<file path="src/rtl/cal_seq_pkg.sv">
// Shared state encoding, calibration code table and sizing helpers
// for the DAC output calibration sequencer.
package cal_seq_pkg;

    typedef enum logic [2:0] {
        IDLE,
        SETTLE,
        ACCUM,
        EMIT,
        DONE
    } state_t;

    localparam int NUM_CAL_POINTS = 4;
    localparam int CODE_W = 16;
    localparam int PT_W = $clog2(NUM_CAL_POINTS);

    // Entry 0 sits in the low bits; no entry may be 0 (0 means "not forcing").
    localparam logic [NUM_CAL_POINTS-1:0][CODE_W-1:0] CAL_POINTS = {
        16'sd20000,
        16'sd10000,
        -16'sd10000,
        -16'sd20000
    };

    function automatic logic signed [CODE_W-1:0] cal_code(
        input logic [PT_W-1:0] idx
    );
        return signed'(CAL_POINTS[idx]);
    endfunction

    function automatic int acc_width(input int w, input int log2n);
        return w + log2n;
    endfunction

endpackage

</file>
<file path="src/rtl/output_cal_sequencer_sample_averager.sv">
// Four-channel signed accumulator with clear, accumulate and
// floor-average latch.
module sample_averager
    import cal_seq_pkg::*;
#(
    parameter int W = 16,
    parameter int AVG_LOG2 = 6
) (
    input  logic              clk,
    input  logic              rst,
    input  logic              clr,
    input  logic              acc_en,
    input  logic              latch,
    input  logic [3:0][W-1:0] sample,
    output logic [3:0][W-1:0] avg
);

    localparam int AW = acc_width(W, AVG_LOG2);

    logic signed [AW-1:0] acc [4];

    always_ff @(posedge clk or posedge rst) begin
        if (rst) begin
            for (int c = 0; c < 4; c++) begin
                acc[c] <= '0;
                avg[c] <= '0;
            end
        end else begin
            for (int c = 0; c < 4; c++) begin
                if (clr) begin
                    acc[c] <= '0;
                end else if (acc_en) begin
                    acc[c] <= acc[c] + AW'(signed'(sample[c]));
                end
                if (latch) begin
                    avg[c] <= W'(acc[c] >>> AVG_LOG2);
                end
            end
        end
    end

endmodule

</file>
<file path="src/rtl/output_cal_sequencer.sv">
// Steps the DAC through the calibration codes, settles, averages the
// looped-back ADC channels and streams one result per point and channel.
module output_cal_sequencer
    import cal_seq_pkg::*;
#(
    parameter int W = 16,
    parameter int N_POINTS = NUM_CAL_POINTS,
    parameter int SETTLE_SAMPLES = 256,
    parameter int AVG_LOG2 = 6
) (
    input  logic                        clk_256fs,
    input  logic                        rst,
    input  logic                        clk_fs,
    input  logic                        start,
    input  logic                        abort,
    input  logic signed [W-1:0]         sample_adc0,
    input  logic signed [W-1:0]         sample_adc1,
    input  logic signed [W-1:0]         sample_adc2,
    input  logic signed [W-1:0]         sample_adc3,
    output logic signed [W-1:0]         force_dac_output,
    output logic                        busy,
    output logic                        done,
    output logic                        res_valid,
    input  logic                        res_ready,
    output logic [$clog2(N_POINTS)-1:0] res_point,
    output logic [1:0]                  res_ch,
    output logic signed [W-1:0]         res_value
);

    localparam int AVG_N = 2 ** AVG_LOG2;
    localparam int CNT_MAX = SETTLE_SAMPLES > AVG_N ? SETTLE_SAMPLES : AVG_N;
    localparam int CW = $clog2(CNT_MAX + 1);
    localparam int PW = $clog2(N_POINTS);

    state_t          state;
    logic            clk_fs_q;
    logic            strb;
    logic [CW-1:0]   cnt;
    logic [PW-1:0]   next_point;
    logic            settle_end;
    logic            accum_end;
    logic [3:0][W-1:0] avg;

    assign strb       = clk_fs & ~clk_fs_q;
    assign settle_end = cnt == CW'(SETTLE_SAMPLES);
    assign accum_end  = cnt == CW'(AVG_N);
    assign next_point = res_point + 1'b1;
    assign res_value  = avg[res_ch];

    always_ff @(posedge clk_256fs or posedge rst) begin
        if (rst) begin
            clk_fs_q <= 1'b0;
        end else begin
            clk_fs_q <= clk_fs;
        end
    end

    sample_averager #(
        .W        (W),
        .AVG_LOG2 (AVG_LOG2)
    ) u_avg (
        .clk    (clk_256fs),
        .rst    (rst),
        .clr    (state == IDLE || state == SETTLE),
        .acc_en (state == ACCUM && strb && !accum_end),
        .latch  (state == ACCUM && accum_end),
        .sample ({sample_adc3, sample_adc2, sample_adc1, sample_adc0}),
        .avg    (avg)
    );

    always_ff @(posedge clk_256fs or posedge rst) begin
        if (rst) begin
            state            <= IDLE;
            cnt              <= '0;
            res_point        <= '0;
            res_ch           <= '0;
            force_dac_output <= '0;
            busy             <= 1'b0;
            done             <= 1'b0;
            res_valid        <= 1'b0;
        end else begin
            done <= 1'b0;
            if (abort) begin
                state            <= IDLE;
                cnt              <= '0;
                res_point        <= '0;
                res_ch           <= '0;
                force_dac_output <= '0;
                busy             <= 1'b0;
                res_valid        <= 1'b0;
            end else begin
                unique case (state)
                    IDLE: begin
                        if (start) begin
                            state            <= SETTLE;
                            cnt              <= '0;
                            res_point        <= '0;
                            res_ch           <= '0;
                            force_dac_output <= W'(cal_code('0));
                            busy             <= 1'b1;
                        end
                    end
                    SETTLE: begin
                        if (settle_end) begin
                            state <= ACCUM;
                            cnt   <= '0;
                        end else if (strb) begin
                            cnt <= cnt + 1'b1;
                        end
                    end
                    ACCUM: begin
                        if (accum_end) begin
                            state     <= EMIT;
                            cnt       <= '0;
                            res_ch    <= '0;
                            res_valid <= 1'b1;
                        end else if (strb) begin
                            cnt <= cnt + 1'b1;
                        end
                    end
                    EMIT: begin
                        if (res_ready) begin
                            if (res_ch == 2'd3) begin
                                res_valid <= 1'b0;
                                res_ch    <= '0;
                                if (res_point == PW'(N_POINTS - 1)) begin
                                    state            <= DONE;
                                    done             <= 1'b1;
                                    busy             <= 1'b0;
                                    force_dac_output <= '0;
                                end else begin
                                    state            <= SETTLE;
                                    res_point        <= next_point;
                                    force_dac_output <= W'(cal_code(next_point));
                                end
                            end else begin
                                res_ch <= res_ch + 1'b1;
                            end
                        end
                    end
                    DONE: begin
                        state     <= IDLE;
                        res_point <= '0;
                    end
                    default: state <= IDLE;
                endcase
            end
        end
    end

endmodule

</file>
<file path="config.mk">
export PLATFORM = asap7
export DESIGN_NAME = output_cal_sequencer
export DESIGN_NICKNAME = d
export VERILOG_FILES = /design/src/rtl/cal_seq_pkg.sv /design/src/rtl/output_cal_sequencer_sample_averager.sv /design/src/rtl/output_cal_sequencer.sv
export SDC_FILE = /design/constraint.sdc
export NUM_CORES = 1
export LEC_CHECK = 0
export BUFFER_PORTS_ARGS = -buffer_cell BUFx2_ASAP7_75t_R
export CAP_MARGIN = 20
export CORE_UTILIZATION = 60
export CORNER = TC
export DETAILED_ROUTE_END_ITERATION = 7
export PLACE_DENSITY_LB_ADDON = 0.08
export SLEW_MARGIN = 0
export SYNTH_ARGS = -nofsm -noshare
export SYNTH_HDL_FRONTEND = slang
export SYNTH_SLANG_ARGS = --single-unit
</file>
<file path="constraint.sdc">
# times in ps, capacitances in fF
create_clock -name clk_256fs -period 1220 [get_ports clk_256fs]
set_clock_uncertainty 10 [all_clocks]
set_input_delay 244 -clock clk_256fs [delete_from_list [all_inputs] [get_ports clk_256fs]]
set_output_delay 244 -clock clk_256fs [all_outputs]
set_load 2 [all_outputs]
</file>
==> impl_metrics.env, run 1 <==
export IMPL_initial_core_util_pct=60.4
export IMPL_fin_crit_sh_pct=55.1
export IMPL_vias=16108
export IMPL_post_dp_hpwl_um=3190
export IMPL_hp_class="reg -> reg"
export IMPL_finalHoldViolations=0
export IMPL_drcViolationCount=0
export IMPL_setup_viol=0
export IMPL_cts_sinks=178
export IMPL_highest_signal_layer="M5"
export IMPL_clk_path_buf_depth=2
export IMPL_hold_start="force_dac_output[10]"
export IMPL_drtIter0Drc=439
export IMPL_die_area_sq_um=441
export IMPL_synthArstFlopShare_pct=100
export IMPL_worst_path_buf_inv=3
export IMPL_seq_area_sq_um=67.5
export IMPL_cts_resized=0
export IMPL_worst_hold_path_endpoint="force_dac_output[10]"
export IMPL_htree_levels=4
export IMPL_wl_per_cell_um=2.15
export IMPL_finish_net_count=1982
export IMPL_m4_length_um=500
export IMPL_rsz0062_at_grt="false"
export IMPL_cp_required_ps=966
export IMPL_antennaDiodeCount=0
export IMPL_portBuffers=104
export IMPL_crit_path_end_kind="output port"
export IMPL_area_growth_pct=8.61
export IMPL_yosysWarnings=1
export IMPL_holdBufCountCts=0
export IMPL_wl_um=4440
export IMPL_grt_pass1_vias=14238
export IMPL_layout_drive_gt1_share_pct=33.7
export IMPL_outcome="finished clean"
export IMPL_synthCells=1696
export IMPL_gr_usage_all_layers_pct=12.2
export IMPL_post_cts_setup_buffers=0
export IMPL_synth_seq_cells=178
export IMPL_n_fill_cell=1996
export IMPL_hold_path_depth=1
export IMPL_slew_violations=0
export IMPL_drt_m2_wl_um=1680
export IMPL_root_buffer="BUFx4"
export IMPL_relSlewSlack_pct=7.40
export IMPL_period_needed_ps=672
export IMPL_start_kind="register"
export IMPL_cpMaxStageDelayCell="INVx1"
export IMPL_rr_startpoint="cnt[0]"
export IMPL_io_pins=109
export IMPL_max_stage_delay_ps=112
export IMPL_die_y_um=21.0
export IMPL_ys_types=50
export IMPL_critical_path_top_delay_family="buffers and inverters"
export IMPL_crit_fanout=51
export IMPL_tns_ps=0
export IMPL_synth_flop_cell="DFFASRHQNx1"
export IMPL_grt_max_degree=112
export IMPL_grt_pass1_wl_um=7010
export IMPL_r2r_slack_ps=691
export IMPL_worst_pin_slew_ps=296
export IMPL_globalRouteOverflowTotal=0
export IMPL_reg2reg_to="u_avg.acc[73]"
export IMPL_row_count=70
export IMPL_yosysSeqAreaShare_pct=31.2
export IMPL_total_power_uw=802
export IMPL_fmax_ghz=1.49
export IMPL_critical_path_class="reg -> out"
export IMPL_ant_nets=0
export IMPL_place_gp_congestion=0.573
export IMPL_cts_inserted_buffers=17
export IMPL_leakage_nw=188
export IMPL_dr_pass1_iters=4
export IMPL_arrival_ps=418
export IMPL_crit_chain="BUFx3 -> INVx1 -> OAI21x1 -> AO21x1 -> BUFx2"
export IMPL_clk_pin_slew_worst_paths_ps=20
export IMPL_maxCapViolations=0
export IMPL_finalNonFillerCells=2061
export IMPL_r2r_cells=8
export IMPL_powerDensity_mw_per_mm2=3410
export IMPL_syn_avg_cell_area_sq_um=0.128
export IMPL_core_sq_um=358
export IMPL_fp_dieW_um=21.0
export IMPL_peakVddDrop_uv=1260
export IMPL_vias_per_cell=7.82
export IMPL_insertion_delay_ps=91
export IMPL_multi_input_area_sq_um=133
export IMPL_place_inst=2029
export IMPL_syn_cell_area_sq_um=216
export IMPL_cts_tree="done"
export IMPL_wl_m3_um=2200
[kinds of logic after synthesis]
logic type	Yosys count	synth area share [%]
AOI/OAI and AO/OA	542	27.6
adders and majority gates	28	1.83
other	2	0.0404
xor gates and xnor gates	123	9.16
DFF	178	31.2
and+or+nand+nor	538	22.9
buffers and inverters	285	7.34
[worst max-delay path by stage]
stage	startpoint	end	slack, ps	depth (start not counted)
floorplan	rst	busy	480	1
global placement	sample_adc2[0]	u_avg.acc[36]	608	12
detailed placement	sample_adc2[0]	u_avg.acc[36]	602	12
CTS	res_ch[0]	res_value[5]	545	5
global route	res_ch[0]	res_value[5]	524	5
finish	res_ch[0]	res_value[5]	548	5
[registers in the layout, indices dropped and copies added (netlist names)]
name	flops
u_avg.acc	88
u_avg.avg	64
cnt	9
force_dac_output	6
state	3
res_ch	2
res_point	2
busy	1
clk_fs_q	1
done	1
res_valid	1
[through the flow]
stage                     setup slack (ps)  util [%]  hold WS [ps]  area [sq um]
after global routing                   524      65.6          47.8           235
final                                  548      65.6          47.2           235
after global placement                 608      64.0          47.6           229
after detailed placement               602      64.0          47.7           229
after floorplan                        480         -          45.1           224
after CTS                              545      65.6          47.1           235
[placed cells by master (no fill, tap or decap), types with 59 or more instances in the layout]
| master | count |
|---|---|
| OA21x2 | 119 |
| DFFASRHQNx1 | 178 |
| OA211x2 | 69 |
| TIEHIx1 | 178 |
| OR3x1 | 59 |
| AND3x1 | 88 |
| OAI21x1 | 98 |
| INVx1 | 178 |
| NAND2x1 | 132 |
| AO21x1 | 160 |
| BUFx2 | 104 |
| XNOR2x2 | 100 |
| AND2x2 | 97 |
[cells in the mapped netlist (4+ instances only)]
cell	instances	area, sq um
AND3x1	88	7.70
XNOR2x1	7	1.22
AOI22x1	4	0.583
OA211x2	69	8.05
NOR2x1	29	2.54
OR3x1	59	5.16
AO21x1	160	14.0
AOI21x1	29	3.38
DFFASRHQNx1	178	67.5
OA21x2	119	12.1
NOR3x1	11	1.76
BUFx2	85	6.20
OR2x2	51	4.46
AND2x2	97	8.49
OAI22x1	4	0.583
AO32x1	6	0.700
INVx1	179	7.83
NAND2x1	132	11.5
INVx2	4	0.233
BUFx3	12	1.05
OAI21x1	98	11.4
MAJx2	24	3.15
AO221x1	7	1.02
AOI211x1	15	2.62
AO22x1	12	1.57
AND5x1	6	0.700
XNOR2x2	100	16.0
OR5x1	8	0.933
OR4x1	17	1.74
OA222x2	4	0.700
XOR2x2	16	2.57
FAx1	4	0.816
AND4x1	35	3.57
[metal layers]
metal / vias to the layer above / GRT usage [%]
M5: 0 / 1.83
M4: 79 / 2.60
M6: 0 / 0
M7: - / 0
M2: 8972 / 30.8
M3: 983 / 24.6
M1: 6074 / -
[cell type report]
class	count	area share, %
clock buffer	21	1.77
clock inverter	11	0.645
inverter	185	3.52
multi-input combinational	1231	56.6
sequential	178	28.7
tap	140	1.74
tie	182	3.39
timing repair buffer	113	3.66
[power by group]
| group | internal [mW] | switching [mW] | total (mW) | leakage, nW |
|---|---|---|---|---|
| clock network | 0.0768 | 0.0751 | 0.152 | 7.92 |
| registers | 0.161 | 0.0429 | 0.204 | 25.9 |
| logic | 0.208 | 0.237 | 0.446 | 154 |
| total | 0.446 | 0.355 | 0.802 | 188 |
No activity file was read; power rests on OpenSTA's default activity.
==> run 2: changes to the inputs <==
Settings changed: ABC_AREA set to 1, CORE_UTILIZATION 60 to 56.
Clock period 1220 ps to 558 ps, I/O delays scaled along.
==> impl_metrics.env, run 2 <==
export IMPL_rsz0062_at_grt="false"
export IMPL_multi_input_area_sq_um=134
export IMPL_core_sq_um=383
export IMPL_cp_endpoint="res_value[14]"
export IMPL_layout_drive_gt1_share_pct=20.6
export IMPL_dr_pass1_iters=4
export IMPL_crit_path_end_kind="output port"
export IMPL_tns_ps=0
export IMPL_regMostFlops="u_avg.acc"
export IMPL_grt_pass1_wl_um=7200
export IMPL_cts_tree="done"
export IMPL_clk_pin_slew_worst_paths_ps=19
export IMPL_yosysSeqAreaShare_pct=30.8
export IMPL_initial_core_util_pct=57.1
export IMPL_cp_required_ps=436
export IMPL_layout_common_cells="INVx1 (248), NAND2x1 (233), OAI21x1 (218), NOR2x1 (212)"
export IMPL_crit_start="res_ch[0]"
export IMPL_syn_cell_area_sq_um=219
export IMPL_final_area_sq_um=240
export IMPL_setup_slack_ps=59.1
export IMPL_m4_length_um=364
export IMPL_die_area_sq_um=474
export IMPL_drtIter0Drc=293
export IMPL_grt_pass1_vias=14494
export IMPL_seq_area_sq_um=67.5
export IMPL_die_y_um=21.8
export IMPL_reg2reg_to="u_avg.acc[9]"
export IMPL_area_growth_pct=9.65
export IMPL_n_fill_cell=2308
export IMPL_synth_top_area_share_pct=30.8
export IMPL_antennaDiodeCount=0
export IMPL_synth_area_leaders="DFFASRHQNx1 (31%), OAI21x1 (12%), NAND2x1 (9.3%)"
export IMPL_ant_nets=0
export IMPL_place_gp_congestion=0.600
export IMPL_grt_max_degree=80
export IMPL_leakage_nw=187
export IMPL_worst_pin_slew_ps=213
export IMPL_drt_m2_wl_um=1720
export IMPL_largest_reg_flops=88
export IMPL_holdBufCountCts=0
export IMPL_cts_inserted_buffers=17
export IMPL_syn_avg_cell_area_sq_um=0.123
export IMPL_yosysMostFrequentCell="INVx1"
export IMPL_place_area_sq_um=234
export IMPL_synthTopCellsByCount="INVx1 (249), NAND2x1 (233), OAI21x1 (218), NOR2x1 (212), DFFASRHQNx1 (178)"
export IMPL_crit_fanout=25
export IMPL_maxCapViolations=0
export IMPL_rr_startpoint="state[2]"
export IMPL_post_dp_hpwl_um=3530
export IMPL_r2r_cells=9
export IMPL_slew_violations=0
export IMPL_post_cts_setup_buffers=0
export IMPL_insertion_delay_ps=94
export IMPL_reg_largest_list="u_avg.acc (88), u_avg.avg (64), cnt (9)"
export IMPL_synth_seq_cells=178
export IMPL_finish_net_count=2115
export IMPL_arrival_ps=377
export IMPL_portBuffers=104
export IMPL_finalHoldViolations=0
export IMPL_wl_per_cell_um=2.04
export IMPL_clk_path_buf_depth=2
export IMPL_vias=15406
export IMPL_io_pins=109
export IMPL_fmax_ghz=2.00
export IMPL_setup_viol=0
export IMPL_ys_types=38
export IMPL_cts_sinks=178
export IMPL_relSlewSlack_pct=33.3
export IMPL_post_place_ws_ps=135
export IMPL_fp_dieW_um=21.8
export IMPL_hp_class="in -> reg"
export IMPL_final_util_pct=62.6
export IMPL_htree_levels=4
export IMPL_r2r_slack_ps=139
export IMPL_row_count=72
export IMPL_drcViolationCount=0
export IMPL_fin_crit_sh_pct=89.4
export IMPL_wl_m3_um=2300
export IMPL_start_kind="register"
export IMPL_synth_flop_cell="DFFASRHQNx1"
export IMPL_vias_per_cell=7.01
export IMPL_yosysWarnings=1
export IMPL_yosys_area_top_type="DFFASRHQNx1"
export IMPL_synthArstFlopShare_pct=100
export IMPL_powerDensity_mw_per_mm2=4840
export IMPL_outcome="finished clean"
export IMPL_layout_commonest_cell="INVx1"
export IMPL_root_buffer="BUFx4"
export IMPL_synthCells=1784
export IMPL_globalRouteOverflowTotal=0
export IMPL_peakVddDrop_uv=2310
export IMPL_wl_um=4480
export IMPL_critical_path_class="reg -> out"
export IMPL_gr_usage_all_layers_pct=11.8
export IMPL_cts_resized=0
export IMPL_period_needed_ps=499
## run 2: cell types whose count changed after synthesis, moves of 54 or more
cell / change
AND3x1: -64
AOI21x1: +84
INVx1: +70
NAND2x1: +101
NOR2x1: +183
OA211x2: -69
OA21x2: -103
OAI21x1: +120
XNOR2x2: -54
## run 2: worst min path at each step
stage | from | end | slack (ps) | cells past startpoint
finish | clk_fs | clk_fs_q | 10 | 1
global route | clk_fs | clk_fs_q | 2 | 1
CTS | clk_fs | clk_fs_q | 6 | 1
detailed placement | force_dac_output[4] | force_dac_output[4] | 47 | 1
global placement | busy | busy | 47 | 1
floorplan | force_dac_output[5] | force_dac_output[5] | 45 | 1
## run 2: layout make-up
class / instances / area share (%)
Timing Repair Buffer: 119 / 3.83
Sequential cell: 178 / 28.1
Multi-Input combinational cell: 1291 / 55.9
Clock buffer: 19 / 1.57
Clock inverter: 13 / 0.851
Tie cell: 182 / 3.32
Inverter: 252 / 4.65
Tap cell: 144 / 1.75
## run 2: layer usage
layer | track usage [%] | share of wire, % | up-vias
M7 | 0 | 0 | -
M6 | 0 | 0 | 0
M5 | 2.17 | 2.1 | 0
M4 | 2.98 | 8.1 | 96
M3 | 24.5 | 51 | 691
M2 | 27.6 | 38 | 8625
M1 | - | - | 5994
## run 2: logic make-up after synthesis
family                     after synthesis  synth area share, %
other                                    2               0.0400
adders and majority gates                5                0.433
DFF                                    178                 30.8
buffers and inverters                  313                 7.82
xor gates and xnor gates               107                 7.84
and+or+nand+nor                        636                 26.3
AOI/OAI and AO/OA                      543                 26.7
## run 2: where the power goes
group          switching (mW)  internal (mW)
clock                   0.167          0.156
combinational           0.359          0.200
sequential             0.0231          0.257
## run 2: per-stage QoR
step	std cells	hold WS (ps)	power (mW)
floorplan	1964	44.7	0.773
global route	2198	2.01	1.21
detailed placement	2166	46.9	0.846
CTS	2198	5.78	1.17
global placement	2166	47.0	0.842
finish	2198	10.4	1.16
## run 2: worst max-delay path: stages, from the launching register on
cell         delay, ps
DFFASRHQNx1         62
INVx1               95
BUFx3               57
AO21x1              34
NAND2x1             13
BUFx2               22
==> run 3: changes to the inputs <==
Settings changed: RECOVER_POWER set to 50.
==> impl_metrics.env, run 3 (synthesis gave the netlist of run 2 again) <==
export IMPL_layout_drive_gt1_share_pct=20.4
export IMPL_insertion_delay_ps=94
export IMPL_cts_tree="done"
export IMPL_portBuffers=104
export IMPL_die_y_um=21.8
export IMPL_final_area_sq_um=240
export IMPL_area_growth_pct=9.56
export IMPL_die_area_sq_um=474
export IMPL_drtIter0Drc=283
export IMPL_grt_pass1_wl_um=7200
export IMPL_outcome="finished with violations"
export IMPL_finalHoldViolations=0
export IMPL_cts_resized=0
export IMPL_crit_path_end_kind="async pin"
export IMPL_wl_um=4480
export IMPL_arrival_ps=598
export IMPL_core_sq_um=383
export IMPL_peakVddDrop_uv=2310
export IMPL_initial_core_util_pct=57.1
export IMPL_htree_levels=4
export IMPL_maxCapViolations=1
export IMPL_hp_class="in -> reg"
export IMPL_place_area_sq_um=234
export IMPL_reg_largest_list="u_avg.acc (88), u_avg.avg (64), cnt (9)"
export IMPL_period_needed_ps=500
export IMPL_place_inst=2166
export IMPL_violations="max-capacitance violations, max-slew violations"
export IMPL_row_count=72
export IMPL_fmax_ghz=2.00
export IMPL_start_kind="input port"
export IMPL_grt_max_degree=80
export IMPL_cts_inserted_buffers=17
export IMPL_layout_commonest_cell="INVx1"
export IMPL_root_buffer="BUFx4"
export IMPL_fp_dieW_um=21.8
export IMPL_clk_pin_slew_worst_paths_ps=18
export IMPL_finish_net_count=2115
export IMPL_n_fill_cell=2311
export IMPL_holdBufCountCts=0
export IMPL_finalNonFillerCells=2198
export IMPL_globalRouteOverflowTotal=0
export IMPL_drcViolationCount=0
export IMPL_worst_pin_slew_ps=722
export IMPL_regMostFlops="u_avg.acc"
export IMPL_layout_common_cells="INVx1 (250), NAND2x1 (233), OAI21x1 (218), NOR2x1 (213)"
export IMPL_vias_per_cell=7.02
export IMPL_fin_crit_sh_pct=89.6
export IMPL_relSlewSlack_pct=-126
export IMPL_antennaDiodeCount=0
export IMPL_ant_nets=0
export IMPL_setup_viol=0
export IMPL_setup_slack_ps=58.1
export IMPL_cts_sinks=178
export IMPL_rsz0062_at_grt="false"
export IMPL_post_dp_hpwl_um=3530
export IMPL_leakage_nw=186
export IMPL_total_power_mw=1.16
export IMPL_post_cts_setup_buffers=0
export IMPL_clk_path_buf_depth=2
export IMPL_cp_required_ps=656
export IMPL_critical_path_class="in -> async"
export IMPL_dr_pass1_iters=4
export IMPL_crit_fanout=79
export IMPL_io_pins=109
export IMPL_place_gp_congestion=0.600
export IMPL_grt_pass1_vias=14494
export IMPL_gr_usage_all_layers_pct=11.8
export IMPL_post_place_ws_ps=135
export IMPL_largest_reg_flops=88
export IMPL_vias=15440
export IMPL_wl_per_cell_um=2.04
export IMPL_powerDensity_mw_per_mm2=4840
export IMPL_tns_ps=0
export IMPL_slew_violations=80
-- run 3: changes by cell type in the layout (fill, tap and decap cells not counted) --
cell    delta
BUFx2      +2
BUFx3      -2
INVx1      +2
AND3x1     +1
AND3x2     -1
AND4x1     +1
AND4x2     -1
INVx2      -1
INVx5      -1
NOR2x1     +1
NOR2x2     -1
-- run 3: through the flow --
step / utilization, % / hold WS, ps
finish: 62.6 / 10.5
global route: 62.6 / 2.01
CTS: 62.6 / 5.78
detailed placement: 61.1 / 46.9
global placement: 61.1 / 47.0
floorplan: - / 44.7
-- run 3: final cells by class --
cell class	instances	area [sq um]	share of cell area, %
flip-flops and latches	178	67.5	28.1
multi-input cells	1291	134	55.9
tie cells	182	7.96	3.32
clock inverters	13	2.04	0.851
well taps	144	4.20	1.75
repair buffers	119	9.16	3.82
inverters	252	11.1	4.62
clock buffers	19	3.78	1.58
-- run 3: path summary, 6_finish.rpt --
| check | end | cells past startpoint | start | slack [ps] |
|---|---|---|---|---|
| max | u_avg.avg[0] | 3 | rst | 58 |
| min | clk_fs_q | 1 | clk_fs | 10 |
| max reg2reg | u_avg.acc[9] | 8 | cnt[0] | 110 |
| min reg2reg | force_dac_output[4] | 1 | force_dac_output[4] | 46 |
| max in group clk_256fs | res_value[14] | 5 | res_ch[0] | 60 |
| min in group asynchronous | u_avg.acc[70] | 2 | rst | 190 |
-- run 3: where the power goes --
| group | total (mW) | switching [mW] | internal (mW) |
|---|---|---|---|
| logic | 0.559 | 0.359 | 0.200 |
| clock network | 0.322 | 0.167 | 0.156 |
| registers | 0.280 | 0.0229 | 0.257 |
| total | 1.16 | 0.549 | 0.612 |
-- run 3: routing by layer --
metal | wire length [um] | vias up | track usage [%]
M7 | 0 | - | 0
M6 | 0 | 0 | 0
M5 | 95 | 0 | 2.17
M4 | 354 | 100 | 2.98
M3 | 2300 | 678 | 24.5
M2 | 1730 | 8668 | 27.6
M1 | - | 5994 | -
-- run 3: critical path, cell delays in order --
cell and delay (ps):
BUFx2 15, INVx1 274, BUFx2 146
